[src/rtl/fwd_hazard_unit.sv]
// Operand forwarding and load-use hazard detection over DEPTH post-decode stages.
// Tracks in-flight destination tags internally and counts stall cycles.
module fwd_hazard_unit #(
  parameter int REG_AW     = 4,
  parameter int NUM_SRC    = 2,
  parameter int DEPTH      = 3,
  parameter int LOAD_LAT   = 1,
  parameter int NOFWD_ADDR = 15,
  parameter int CNT_W      = 16,
  localparam int SELW      = $clog2(DEPTH + 1)
) (
  input  logic                      clk,
  input  logic                      rst,
  input  logic                      flush,
  input  logic                      id_valid,
  input  logic [NUM_SRC*REG_AW-1:0] id_src,
  input  logic [NUM_SRC-1:0]        id_src_used,
  input  logic                      id_wr_en,
  input  logic [REG_AW-1:0]         id_dest,
  input  logic                      id_is_load,
  output logic [NUM_SRC*SELW-1:0]   fwd_sel,
  output logic                      stall,
  output logic [CNT_W-1:0]          stall_cnt
);

  typedef struct packed {
    logic              v;
    logic              ld;
    logic [REG_AW-1:0] dest;
  } tag_t;

  tag_t                    r_tag [1:DEPTH];
  logic [CNT_W-1:0]        r_stall_cnt;
  logic [NUM_SRC*SELW-1:0] w_fwd_sel;
  logic                    w_stall;
  logic [REG_AW-1:0]       w_src;
  logic                    w_hit;

  // Youngest matching stage wins; a load still too young to forward stalls decode.
  // NOTE: combinational logic uses blocking '=' with every output defaulted first,
  // so no latch is inferred; clocked state below uses non-blocking '<=' only.
  always_comb begin
    w_fwd_sel = '0;
    w_stall   = 1'b0;
    w_src     = '0;
    w_hit     = 1'b0;
    for (int i = 0; i < NUM_SRC; i++) begin
      w_src = id_src[i*REG_AW +: REG_AW];
      w_hit = 1'b0;
      for (int k = 1; k <= DEPTH; k++) begin
        if (!w_hit && id_valid && id_src_used[i] && r_tag[k].v &&
            (r_tag[k].dest == w_src) && (w_src != REG_AW'(NOFWD_ADDR))) begin
          w_hit                     = 1'b1;
          w_fwd_sel[i*SELW +: SELW] = SELW'(k);
          if (r_tag[k].ld && (k <= LOAD_LAT)) begin
            w_stall = 1'b1;
          end
        end
      end
    end
  end

  // NOTE: only the valid bits are reset; ld/dest are don't-care while v=0,
  // so leaving them unreset keeps the payload flops plain enables.
  always_ff @(posedge clk) begin
    if (rst) begin
      for (int k = 1; k <= DEPTH; k++) begin
        r_tag[k].v <= 1'b0;
      end
      r_stall_cnt <= '0;
    end else begin
      r_tag[1] <= '{v: id_valid & id_wr_en & ~w_stall, ld: id_is_load, dest: id_dest};
      for (int k = 2; k <= DEPTH; k++) begin
        r_tag[k] <= r_tag[k-1];
      end
      if (flush) begin
        for (int k = 1; k <= DEPTH; k++) begin
          r_tag[k].v <= 1'b0;
        end
      end
      if (w_stall && (r_stall_cnt != '1)) begin
        r_stall_cnt <= r_stall_cnt + CNT_W'(1);
      end
    end
  end

  assign fwd_sel   = w_fwd_sel;
  assign stall     = w_stall;
  assign stall_cnt = r_stall_cnt;

endmodule

[config.mk]
export PLATFORM = ihp-sg13g2
export DESIGN_NAME = fwd_hazard_unit
export DESIGN_NICKNAME = d
export VERILOG_FILES = /design/src/rtl/fwd_hazard_unit.sv
export SDC_FILE = /design/constraint.sdc
export NUM_CORES = 1
export LEC_CHECK = 0
export ABC_CLOCK_PERIOD_IN_PS = 1250
export BUFFER_PORTS_ARGS = -buffer_cell sg13g2_buf_2
export CORE_ASPECT_RATIO = 1.1
export CORE_UTILIZATION = 40
export CTS_CLUSTER_SIZE = 7
export DETAILED_ROUTE_END_ITERATION = 6
export GPL_TIMING_DRIVEN = 0
export HOLD_SLACK_MARGIN = 0.03
export PLACE_DENSITY = 0.68
export SLEW_MARGIN = 0
export SYNTH_ARGS = -nofsm -noshare
export SYNTH_HDL_FRONTEND = slang
export SYNTH_SLANG_ARGS = --single-unit
[constraint.sdc]
create_clock -name clk -period 1.25 [get_ports clk]
set_clock_uncertainty 0.2 [all_clocks]
set_input_delay 0.1875 -clock clk [delete_from_list [all_inputs] [get_ports clk]]
set_output_delay 0.1875 -clock clk [all_outputs]
set_load 0.005 [all_outputs]
After elaboration in Yosys (flattened, before gate mapping) --
Memory sizes are Yosys's and may differ from the RTL's. Cells that the tools add are included.
Storage, ports and cells: register bits after elaboration 16, latch bits 0, bits in writable memories 18, memory bits (read-only) 0, input bits 20, output and inout port bits 21, memories 1
Memory list:
- r_tag | depth 3, width 6, rd ports 3, clocked after Yosys merged registers in 0, wr ports 3, line 32 | tag_t r_tag [1:DEPTH];
Cells by class: $add $sub $neg 1, multipliers 0, div/mod/pow operators 0, $lt $le $gt $ge 0, eq/ne operators 9, shifts and indexed selects 0, muxes and demuxes 26, bitwise logic cells 9, reduce and logical (&&, ||, !) cells 33
Operators with widths (number):
- $logic_and 1x1->1 | 29
- $eq 4x4->1 | 6
- $mux 1 | 22
- $add 16x1->16 const B | 1
- $ne 16x16->1 const B | 1
- $mux 2 | 4
- $ne 4x4->1 const B | 2
- $or 1x1->1 | 6
- $logic_not 1->1 | 4
- $and 1x1->1 | 2
- $not 1->1 | 1

Depth between registers and ports, before layout --
Gate-level depths: netlist of the first run.
word-level depth 19, gate-level depth with buffers 7, gate-level depth less buffers 5

Least setup slack after synthesis of the first run --
No wires, ideal clock.
path kind register -> register, start register, netlist name r_tag[0][7], end register r_stall_cnt[3] (netlist: stall_cnt[3]), arrival time 1.030 ns, data required time 0.928 ns, path slack -0.102 ns, stages on the path, launching flop included 8, period minus slack after synthesis 1.352 ns, path through dfrbpq_1 xor2_1 nor4_2 a22oi_1 buf_4 buf_8 nor3_1 mux2_1
RTL lines:
- end signal: assignment | line 82 | r_stall_cnt <= r_stall_cnt + CNT_W'(1);
- end: declaration | line 33 | logic [CNT_W-1:0] r_stall_cnt;

==> summary.txt, run 1 <==
Die
  – N_taps: 0
  – Total I/O pin count: 41
  – Floorplan Core Area: 0.008437 sq mm
  – Cell row count: 25
  – Effective utilization at floorplan: 0.4209
  – Height of the die: 133.8 microns
  – Die X: 124.8 microns
  – Die area: 0.01670 sq mm

Worst setup path
  – Kind of cell adding the most delay to the critical path: buffers and inverters
  – Arrival time at the worst endpoint: 1.48 ns
  – Worst stage delay on the critical path: 0.21 ns
  – Maximum fanout count along the critical path: 7
  – Launching element type of the critical path: register
  – Number of buffers and inverters on the critical path: 5
  – Crit. End Element: register
  – Slowest stage cell, crit path: sg13g2_dfrbpq_2
  – CP required: 1.14 ns
  – Cell chain of the critical path: xor2_1 > nor4_2 > a22oi_1 > buf_8 > buf_16 > buf_16 > buf_2 > buf_16 > o21ai_1 > a21oi_2
  – R2r setup slk: -0.35 ns
  – Setup CP Type: register to register
  – Crit path top cell by count: sg13g2_buf_16

STA
  – Fmax: 626.9 MHz
  – Measured slew at the worst slew-check pin: 0.2562 ns
  – Slew headroom: 0.8978
  – Max-fanout violation count: 0
  – Final Worst Setup Slack: -0.3452 ns
  – Period utilization: 1.276
  – Setup repair after global routing missed its margin: true
  – Number of pins with negative max-slew slack in the final report: 0
  – Count of endpoints failing hold in the final timing report: 0
  – Minimum clock period after layout: 1.595 ns
  – Total of endpoints with negative setup slack in the final report: 22

Clock network
  – Sinks on the clock net: 32
  – Root Buffer Master: sg13g2_buf_4
  – Clock-pin slew on the worst setup and hold paths: 0.04 ns
  – H-Tree Level Count: 3
  – Clock tree from TritonCTS: built
  – TritonCTS buffer count: 9
  – Maximum count of clock buffers along a single path: 2
  – Clock insertion delay at the later pin of the skew report: 0.22 ns

Global routing
  – Initial antenna violation count: 0
  – Vias in the first global route: 2004
  – Overall overflow remaining after global route: 0
  – Largest net degree at the start of global routing: 9
  – GRT Util Overall: 0.06937
  – Wire length of the first global-routing pass: 12.81 mm

Placed design
  – Place WS: -0.4502 ns
  – Port-buffer cells: 39
  – GPL Wtd Cong: 0.4887
  – HPWL Detailed: 5.628 mm

Routing
  – Number of vias after detailed routing: 1882
  – Detailed Route WL: 7.984 mm
  – Metal4 wirelength from detailed routing: 182 microns
  – Post-DR wirelength/cell: 23.01 microns
  – Routed Antenna Nets: 0
  – Number of detailed-route iterations in the first pass: 4
  – DRC violations left: 0
  – Drt via density: 5.424
  – Metal3 wire length: 3.151 mm
  – Top layer used by detailed routing: Metal4
  – Metal2 wire length: 4.649 mm
  – 1st-iter DRT viols: 90

Power and ir drop
  – Power density cells: 447.0 mW/mm^2
  – Worst vdd ir: 3003 uV
  – Overall power of the completed layout: 2333 uW
  – LEAKAGE: 0.2347 uW

Yosys
  – Number of warnings reported in the yosys synthesis log: 2
  – Share of synthesized area occupied by flip-flops and latches: 0.4415
  – Synthesized area per cell: 17.15 sq um
  – Most area-hungry cell type in the Yosys netlist: sg13g2_dfrbpq_1
  – Synth top area share: 0.4415
  – Number of standard cells after synthesis: 207
  – Ys flop type: sg13g2_dfrbpq_1
  – Mapped Area: 0.003551 sq mm
  – Most area-consuming cells after synthesis: sg13g2_dfrbpq_1, sg13g2_mux2_1, sg13g2_xnor2_1, sg13g2_o21ai_1, sg13g2_nor2_1
  – Seq cells post-synth: 32
  – Number of distinct library cells after synthesis: 30

Layout
  – Post-synthesis to final-layout area growth: 47.01%
  – Antenna Diode Count: 0
  – Leading cell types in the layout, fill and taps excluded: sg13g2_buf_1, sg13g2_buf_2, sg13g2_tiehi
  – Total Nets Final: 362
  – Most common cell after layout, fill and taps aside: sg13g2_buf_1
  – Share of cells above drive strength 1: 0.3055

Job
  – Max cap viols: 0

Hold path
  – Path category of the worst min-delay check: register to register

Outcome
  – Violations in the final reports: negative setup slack
  – Status: finished, violations left
-- synth_stat cells, types with 2 or more instances --
library cell,number
sg13g2_o21ai_1,15
sg13g2_nor4_1,2
sg13g2_and3_1,4
sg13g2_inv_1,5
sg13g2_buf_4,3
sg13g2_xnor2_1,12
sg13g2_dfrbpq_1,32
sg13g2_nor4_2,2
sg13g2_xor2_1,8
sg13g2_nor2_1,16
sg13g2_nand4_1,9
sg13g2_nand2_1,4
sg13g2_or2_1,5
sg13g2_or3_1,8
sg13g2_nand3_1,11
sg13g2_nand2b_1,4
sg13g2_and2_1,3
sg13g2_a21oi_1,12
sg13g2_buf_1,4
sg13g2_and4_1,7
sg13g2_nor2b_1,6
sg13g2_mux2_1,20
sg13g2_nor3_1,8
-- power breakdown --
group          switching, uW  internal, uW  total (uW)
sequential              46.7          1470        1510
combinational            101           130         231
clock                    264           326         591
-- layer usage --
layer   vias to the layer above  global-route usage
Metal1                     1011                   -
Metal2                      835              0.1918
Metal3                       36             0.09860
Metal4                        0                   0
Metal5                        -                   0
-- worst paths after layout --
| check | start | to | cells after the start |
|---|---|---|---|
| hold / removal | r_tag[0][17] | r_tag[0][23] | 1 |
| hold reg to reg | r_tag[0][17] | r_tag[0][23] | 1 |
| setup reg to reg | r_tag[0][9] | stall_cnt[12] | 10 |
| setup / recovery | r_tag[0][9] | stall_cnt[12] | 10 |
-- registers in the layout, indices dropped and copies added (netlist names) --
| signal | cells |
|---|---|
| r_tag | 16 |
| stall_cnt | 16 |
-- layout make-up --
cell class	count	area (sq um)
Fill cell	456	3217
Multi-Input combinational cell	160	1949
Sequential cell	32	1608
Timing Repair Buffer	94	1074
Tie cell	32	232.2
Clock buffer	16	181.4
Buffer	8	136.1
Inverter	5	39.92
-- repair_timing --
| action | in CTS | in global routing |
|---|---|---|
| cloned | 0 | 0 |
| hold endpoints to repair | 10 | 0 |
| gates resized for setup | 49 | 10 |
| hold buffers | 9 | 0 |
| setup buffers | 34 | 10 |
| pin swaps | 25 | 17 |
| endpoints found under the setup margin | 22 | 22 |
-- cells by family (layout without fill, tap and decap cells) --
kind of cell | Yosys count | count (layout) | share of synthesized area
AO/OA/AOI/OAI | 29 | 29 | 0.07613
XOR/XNOR | 20 | 20 | 0.08176
other | 1 | 32 | 0.002044
AND/OR/NAND/NOR | 91 | 91 | 0.2591
flip-flops | 32 | 32 | 0.4415
multiplexers | 20 | 20 | 0.1022
buffers and inverters | 14 | 123 | 0.03730
-- through the flow --
stage / hold WS [ns] / cells / instance area (sq um) / TNS, ns / util
2_1_floorplan: 0.06505 / 238 / 3859 / -0.5123 / -
3_3_place_gp: 0.08225 / 277 / 4213 / -3.624 / 0.4994
3_5_place_dp: 0.09847 / 285 / 4271 / -7.469 / 0.5062
4_1_cts: 0.1101 / 341 / 5109 / -4.641 / 0.6056
5_1_grt: 0.1320 / 347 / 5220 / -7.241 / 0.6187
6_report: 0.1162 / 347 / 5220 / -5.541 / 0.6187
Note: power is estimated with default switching activity, not from simulation.
==> run 2, diff against run 1 <==
SKIP_LAST_GASP = 1   (was not set)
==> run 2 against run 1 <==
Against the previous run:
- maximum frequency is 0.65% lower
- critical path depth stayed put
- combinational power barely moved
- worst hold slack unchanged
- the run still ends with negative setup slack unresolved
- routed wire length barely moved
- sequential power hardly changed
- clock power is essentially flat
- utilization unchanged
- die area unchanged
- non-clock buffer count did not move
- clock-buffer cell count unchanged
- via count rose by 0.32%
==> summary.txt, run 2 (same netlist as run 1, synthesis figures left out) <==
Worst setup path
  – Launching element of the worst setup path: r_tag[0][9] (unchanged)
  – Setup CP Type: register to register (unchanged)
  – Slowest stage cell, crit path: sg13g2_dfrbpq_2 (unchanged)
  – Launching element type of the critical path: register (unchanged)
  – Maximum fanout count along the critical path: 7 (unchanged)
  – Number of buffers and inverters on the critical path: 5 (unchanged)
  – End of the worst register-to-register path: stall_cnt[12] (unchanged)
  – Cell chain of the critical path: xor2_1 > nor4_2 > a22oi_1 > buf_8 > buf_16 > buf_16 > buf_2 > buf_16 > o21ai_1 > a21oi_2 (unchanged)
  – Depth of the critical timing path with buffers and inverters included: 10 (unchanged)
  – Arrival time at the worst endpoint: 1.49 ns (was 1.48 ns)
  – Crit path top cell by count: sg13g2_buf_16 (unchanged)
  – Reg2reg path depth: 10 (unchanged)
  – Critical Path Sink: stall_cnt[12] (unchanged)
  – Crit. End Element: register (unchanged)
  – Start of the worst register-to-register path: r_tag[0][9] (unchanged)
  – Kind of cell adding the most delay to the critical path: buffers and inverters (unchanged)
  – R2r setup slk: -0.36 ns (was -0.35 ns)
  – CP required: 1.14 ns (about the same)
  – Worst stage delay on the critical path: 0.21 ns (about the same)

Layout
  – Area of the multi-input gates: 0.001949 sq mm (unchanged)
  – Post-synthesis to final-layout area growth: 47.01% (unchanged)
  – Reg area: 0.001608 sq mm (unchanged)
  – Total Nets Final: 362 (unchanged)
  – Most common cell after layout, fill and taps aside: sg13g2_buf_1 (unchanged)
  – Filler Cells Inserted: 456 (unchanged)
  – Antenna Diode Count: 0 (unchanged)
  – Share of cells above drive strength 1: 0.3055 (unchanged)
  – Leading cell types in the layout, fill and taps excluded: sg13g2_buf_1, sg13g2_buf_2, sg13g2_tiehi (unchanged)

Clock network
  – Clock insertion delay at the later pin of the skew report: 0.22 ns (about the same)
  – Sinks on the clock net: 32 (unchanged)
  – Clock tree from TritonCTS: built (unchanged)
  – Root Buffer Master: sg13g2_buf_4 (unchanged)
  – TritonCTS buffer count: 9 (unchanged)
  – Maximum count of clock buffers along a single path: 2 (unchanged)
  – Clock-pin slew on the worst setup and hold paths: 0.04 ns (about the same)
  – H-Tree Level Count: 3 (unchanged)

Outcome
  – Violations in the final reports: negative setup slack (unchanged)
  – Status: finished, violations left (unchanged)

Routing
  – Metal2 wire length: 4.648 mm (was 4.649 mm)
  – Metal3 wire length: 3.175 mm (was 3.151 mm)
  – Metal4 wirelength from detailed routing: 162 microns (was 182 microns)
  – DRC violations left: 0 (unchanged)
  – Number of detailed-route iterations in the first pass: 4 (unchanged)
  – Top layer used by detailed routing: Metal4 (unchanged)
  – Routed Antenna Nets: 0 (unchanged)
  – Detailed Route WL: 7.986 mm (was 7.984 mm)
  – Drt via density: 5.441 (was 5.424)
  – Post-DR wirelength/cell: 23.01 microns (about the same)
  – Number of vias after detailed routing: 1888 (was 1882)
  – 1st-iter DRT viols: 91 (was 90)

Placed design
  – GPL Wtd Cong: 0.4887 (unchanged)
  – Port-buffer cells: 39 (unchanged)
  – Place WS: -0.4502 ns (unchanged)
  – HPWL Detailed: 5.628 mm (unchanged)

Global routing
  – Vias in the first global route: 2004 (unchanged)
  – Largest net degree at the start of global routing: 9 (unchanged)
  – Initial antenna violation count: 0 (unchanged)
  – Wire length of the first global-routing pass: 12.81 mm (unchanged)
  – GRT Util Overall: 0.06937 (unchanged)
  – Overall overflow remaining after global route: 0 (unchanged)

Die
  – Die X: 124.8 microns (unchanged)
  – Total I/O pin count: 41 (unchanged)
  – Effective utilization at floorplan: 0.4209 (unchanged)
  – Floorplan Core Area: 0.008437 sq mm (unchanged)
  – N_taps: 0 (unchanged)
  – Cell row count: 25 (unchanged)
  – Height of the die: 133.8 microns (unchanged)
  – Die area: 0.01670 sq mm (unchanged)

Hold path
  – Path category of the worst min-delay check: register to register (unchanged)

Power and ir drop
  – Clock network fraction of total power: 0.254 (was 0.253)
  – LEAKAGE: 0.2347 uW (unchanged)
  – Net load switching power: 413.6 uW (was 411.7 uW)
  – Cell-internal power: 1921 uW (about the same)
  – Power density cells: 447.4 mW/mm^2 (was 447.0 mW/mm^2)
  – Sequential Power Share: 0.647 (was 0.648)
  – Worst vdd ir: 3003 uV (about the same)
  – Combinational fraction of design power: 0.099 (about the same)
  – Switching share of total power: 0.1771 (was 0.1764)
  – Overall power of the completed layout: 2335 uW (was 2333 uW)

STA
  – Total of endpoints with negative setup slack in the final report: 22 (unchanged)
  – Count of endpoints failing hold in the final timing report: 0 (unchanged)
  – Final Worst Setup Slack: -0.3557 ns (was -0.3452 ns)
  – Period utilization: 1.285 (was 1.276)
  – Measured slew at the worst slew-check pin: 0.2562 ns (unchanged)
  – Number of pins with negative max-slew slack in the final report: 0 (unchanged)
  – Fmax: 622.8 MHz (was 626.9 MHz)
  – Slew headroom: 0.8978 (unchanged)
  – Max-fanout violation count: 0 (unchanged)
  – Setup repair after global routing missed its margin: true (unchanged)
  – Minimum clock period after layout: 1.606 ns (was 1.595 ns)

Job
  – Max cap viols: 0 (unchanged)
[run 2: cell counts in the layout (fill, tap and decap cells not counted)]
Identical to the previous run, type by type.
[run 2: stage by stage]
stage	cell area (sq um)	setup TNS (ns)	util	hold slack (ns)	cells
final	5220	-5.577	0.6187	0.1162	347
after CTS	5109	-4.641	0.6056	0.1101	341
after global placement	4213	-3.624	0.4994	0.08225	277
after floorplan	3859	-0.5123	-	0.06505	238
after global routing	5220	-7.277	0.6187	0.1320	347
after detailed placement	4271	-7.469	0.5062	0.09847	285
[run 2: power groups by stage]
stage | Sequential, uW | Combinational [uW] | Clock, uW
global route | 1520 | 257 | 655
CTS | 1510 | 220 | 609
global placement | 1520 | 179 | 0
finish | 1510 | 231 | 592
floorplan | 1500 | 136 | 0
detailed placement | 1520 | 187 | 0
[run 2: worst reg2reg max path: cells and delay by family, from the launching register on]
| family | cells | stage delay [ns] |
|---|---|---|
| flops | 1 | 0.21 |
| compound gates | 3 | 0.36 |
| simple gates | 1 | 0.18 |
| xor+xnor | 1 | 0.11 |
| buf+inv | 5 | 0.42 |
[run 2: how the worst min path moves through the flow]
stage	start	to	cells past startpoint
CTS	r_tag[0][17]	r_tag[0][23]	1
detailed placement	r_tag[0][11]	r_tag[0][17]	1
floorplan	r_tag[0][17]	r_tag[0][23]	1
global route	r_tag[0][17]	r_tag[0][23]	1
global placement	r_tag[0][11]	r_tag[0][17]	1
finish	r_tag[0][17]	r_tag[0][23]	1
[run 2: area by class of cell]
class | instances | share of cell area
inverters | 5 | 0.007647
multi-input cells | 160 | 0.3733
clock buffers | 16 | 0.03476
flip-flops and latches | 32 | 0.3080
tie cells | 32 | 0.04449
repair buffers | 94 | 0.2058
plain buffers | 8 | 0.02607
[run 2: what timing repair did]
action                                  CTS  global route
hold buffers                              9             0
setup buffers                            34            10
endpoints found under the setup margin   22            22
pin swaps                                25            13
resized for setup                        49            10
endpoints found under the hold margin    10             0
[run 2: metal layers]
| metal | vias up | track usage |
|---|---|---|
| Metal1 | 1011 | - |
| Metal2 | 844 | 0.1918 |
| Metal3 | 33 | 0.09860 |
| Metal4 | 0 | 0 |
| Metal5 | - | 0 |
==> run 3, diff against run 2 <==
ABC_CLOCK_PERIOD_IN_PS = not set   (was 1250)
REMOVE_ABC_BUFFERS = 1   (was not set)
SKIP_CTS_REPAIR_TIMING = 1   (was not set)
==> run 3 against run 2 <==
Against the previous run:
- the flow still finishes with violations (negative setup slack)
- utilization fell by 5.7 points
- die area did not move
- sequential share of layout area is 3.0 points higher
- design area decreased by 9.1%
- worst hold slack worse by 0.061 ns
- global-route usage decreased by 0.96 points
- maximum frequency up 2.5%
- routed wire length fell by 6.2%
==> summary.txt, run 3 (same netlist as run 1, synthesis figures left out) <==
Clock network
  – TritonCTS buffer count: 9 (unchanged)
  – Clock tree from TritonCTS: built (unchanged)
  – Maximum count of clock buffers along a single path: 2 (unchanged)
  – Clock-pin slew on the worst setup and hold paths: 0.04 ns (about the same)
  – H-Tree Level Count: 3 (unchanged)
  – Sinks on the clock net: 32 (unchanged)
  – Root Buffer Master: sg13g2_buf_4 (unchanged)
  – Clock insertion delay at the later pin of the skew report: 0.22 ns (about the same)

Routing
  – Drt via density: 5.600 (was 5.441)
  – Post-DR wirelength/cell: 23.41 microns (was 23.01 microns)
  – Detailed Route WL: 7.492 mm (was 7.986 mm)
  – Number of vias after detailed routing: 1792 (was 1888)
  – DRC violations left: 0 (unchanged)
  – Number of detailed-route iterations in the first pass: 4 (unchanged)
  – Routed Antenna Nets: 0 (unchanged)
  – 1st-iter DRT viols: 78 (was 91)

Die
  – Total I/O pin count: 41 (unchanged)
  – N_taps: 0 (unchanged)
  – Height of the die: 133.8 microns (unchanged)
  – Floorplan Core Area: 0.008437 sq mm (unchanged)
  – Cell row count: 25 (unchanged)
  – Die X: 124.8 microns (unchanged)
  – Die area: 0.01670 sq mm (unchanged)
  – Effective utilization at floorplan: 0.4209 (unchanged)

Worst setup path
  – Setup CP Type: register to register (unchanged)
  – Launching element type of the critical path: register (unchanged)
  – CP required: 1.12 ns (was 1.14 ns)
  – Maximum fanout count along the critical path: 5 (was 7)
  – Arrival time at the worst endpoint: 1.44 ns (was 1.49 ns)
  – Crit. End Element: register (unchanged)

Placed design
  – Dpl cell area: 0.004121 sq mm (was 0.004271 sq mm)
  – GPL Wtd Cong: 0.4880 (was 0.4887)
  – # placed instances: 281 (was 285)
  – Port-buffer cells: 40 (was 39)
  – HPWL Detailed: 5.511 mm (was 5.628 mm)

STA
  – Minimum clock period after layout: 1.567 ns (was 1.606 ns)
  – Worst hold-check slack: 0.05504 ns (was 0.1162 ns)
  – Fmax: 638.2 MHz (was 622.8 MHz)
  – Count of endpoints failing hold in the final timing report: 0 (unchanged)
  – Setup repair after global routing missed its margin: true (unchanged)
  – Final Worst Setup Slack: -0.3168 ns (was -0.3557 ns)
  – Slew headroom: 0.8948 (was 0.8978)
  – Total of endpoints with negative setup slack in the final report: 21 (was 22)
  – Number of pins with negative max-slew slack in the final report: 0 (unchanged)
  – Period utilization: 1.253 (was 1.285)
  – Max-fanout violation count: 0 (unchanged)
  – Measured slew at the worst slew-check pin: 0.2637 ns (was 0.2562 ns)

Outcome
  – Violations in the final reports: negative setup slack (unchanged)
  – Status: finished, violations left (unchanged)

Global routing
  – Vias in the first global route: 1705 (was 2004)
  – GRT Util Overall: 0.05976 (was 0.06937)
  – Overall overflow remaining after global route: 0 (unchanged)
  – Initial antenna violation count: 0 (unchanged)
  – Wire length of the first global-routing pass: 10.94 mm (was 12.81 mm)
  – Largest net degree at the start of global routing: 9 (unchanged)

Layout
  – Most common cell after layout, fill and taps aside: sg13g2_buf_2 (was sg13g2_buf_1)
  – Total Nets Final: 342 (was 362)
  – Antenna Diode Count: 0 (unchanged)
  – Design area: 0.004743 sq mm (was 0.005220 sq mm)
  – Final core utilization: 0.5622 (was 0.6187)
  – Area of the multi-input gates: 0.001909 sq mm (was 0.001949 sq mm)
  – Share of cells above drive strength 1: 0.2813 (was 0.3055)
  – Non-filler instance count after layout: 320 (was 347)
  – Filler Cells Inserted: 480 (was 456)
  – Reg area: 0.001602 sq mm (was 0.001608 sq mm)
  – Post-synthesis to final-layout area growth: 33.57% (was 47.01%)
  – Leading cell types in the layout, fill and taps excluded: sg13g2_buf_2, sg13g2_tiehi, sg13g2_buf_1 (was sg13g2_buf_1, sg13g2_buf_2, sg13g2_tiehi)

Power and ir drop
  – Power density cells: 470.8 mW/mm^2 (was 447.4 mW/mm^2)
  – LEAKAGE: 0.2558 uW (was 0.2347 uW)
  – Net load switching power: 377.8 uW (was 413.6 uW)
  – Sequential Power Share: 0.678 (was 0.647)
  – Switching share of total power: 0.1692 (was 0.1771)
  – Overall power of the completed layout: 2233 uW (was 2335 uW)
  – Clock network fraction of total power: 0.222 (was 0.254)
  – Combinational fraction of design power: 0.099 (about the same)
  – Cell-internal power: 1855 uW (was 1921 uW)
  – Worst vdd ir: 4412 uV (was 3003 uV)

Job
  – Max cap viols: 0 (unchanged)

Hold path
  – Path category of the worst min-delay check: input port to register (was register to register)
[run 3: routing by layer]
layer | share of wire | up-vias | global-route usage | wire [microns]
Metal5 | 0 | - | 0 | 0
Metal4 | 0.017 | 0 | 0 | 126
Metal3 | 0.42 | 25 | 0.09010 | 3144
Metal2 | 0.56 | 807 | 0.1582 | 4221
Metal1 | - | 960 | - | -
[run 3: worst max-delay path, cell delays in order, from the launching register on]
cell and delay, ns:
sg13g2_dfrbpq_2 0.22, sg13g2_xor2_1 0.11, sg13g2_nor4_2 0.18, sg13g2_a22oi_1 0.12, sg13g2_buf_2 0.13, sg13g2_buf_8 0.10
sg13g2_buf_1 0.08, sg13g2_or2_1 0.12, sg13g2_a221oi_1 0.15
[run 3: power by group through the flow]
stage	Clock (uW)	Combinational (uW)	Sequential, uW
final	497	222	1510
after global routing	561	245	1520
after CTS	511	188	1500
after detailed placement	0	187	1520
after global placement	0	178	1510
after floorplan	0	127	1500
[run 3: layout make-up]
| class | count | area share |
|---|---|---|
| clock buffers | 9 | 0.02754 |
| inverters | 5 | 0.008416 |
| multi-input cells | 160 | 0.4024 |
| flip-flops and latches | 32 | 0.3378 |
| tie cells | 32 | 0.04897 |
| repair buffers | 82 | 0.1748 |
[run 3: path summary, 6_finish.rpt]
kind	start	endpoint	slack [ns]	cells after the start
worst max-delay path	r_tag[0][8]	stall_cnt[14]	-0.32	8
worst min-delay path	rst	stall_cnt[15]	0.06	3
worst max register to register	r_tag[0][8]	stall_cnt[14]	-0.32	8
worst min register to register	r_tag[0][11]	r_tag[0][17]	0.10	1
[run 3: per-stage QoR]
step | setup WS, ns | TNS (ns)
6_report | -0.3168 | -4.700
3_5_place_dp | -0.5764 | -7.758
3_3_place_gp | -0.7153 | -12.22
5_1_grt | -0.3810 | -6.393
4_1_cts | -0.6271 | -8.440
2_1_floorplan | -0.3594 | -5.070
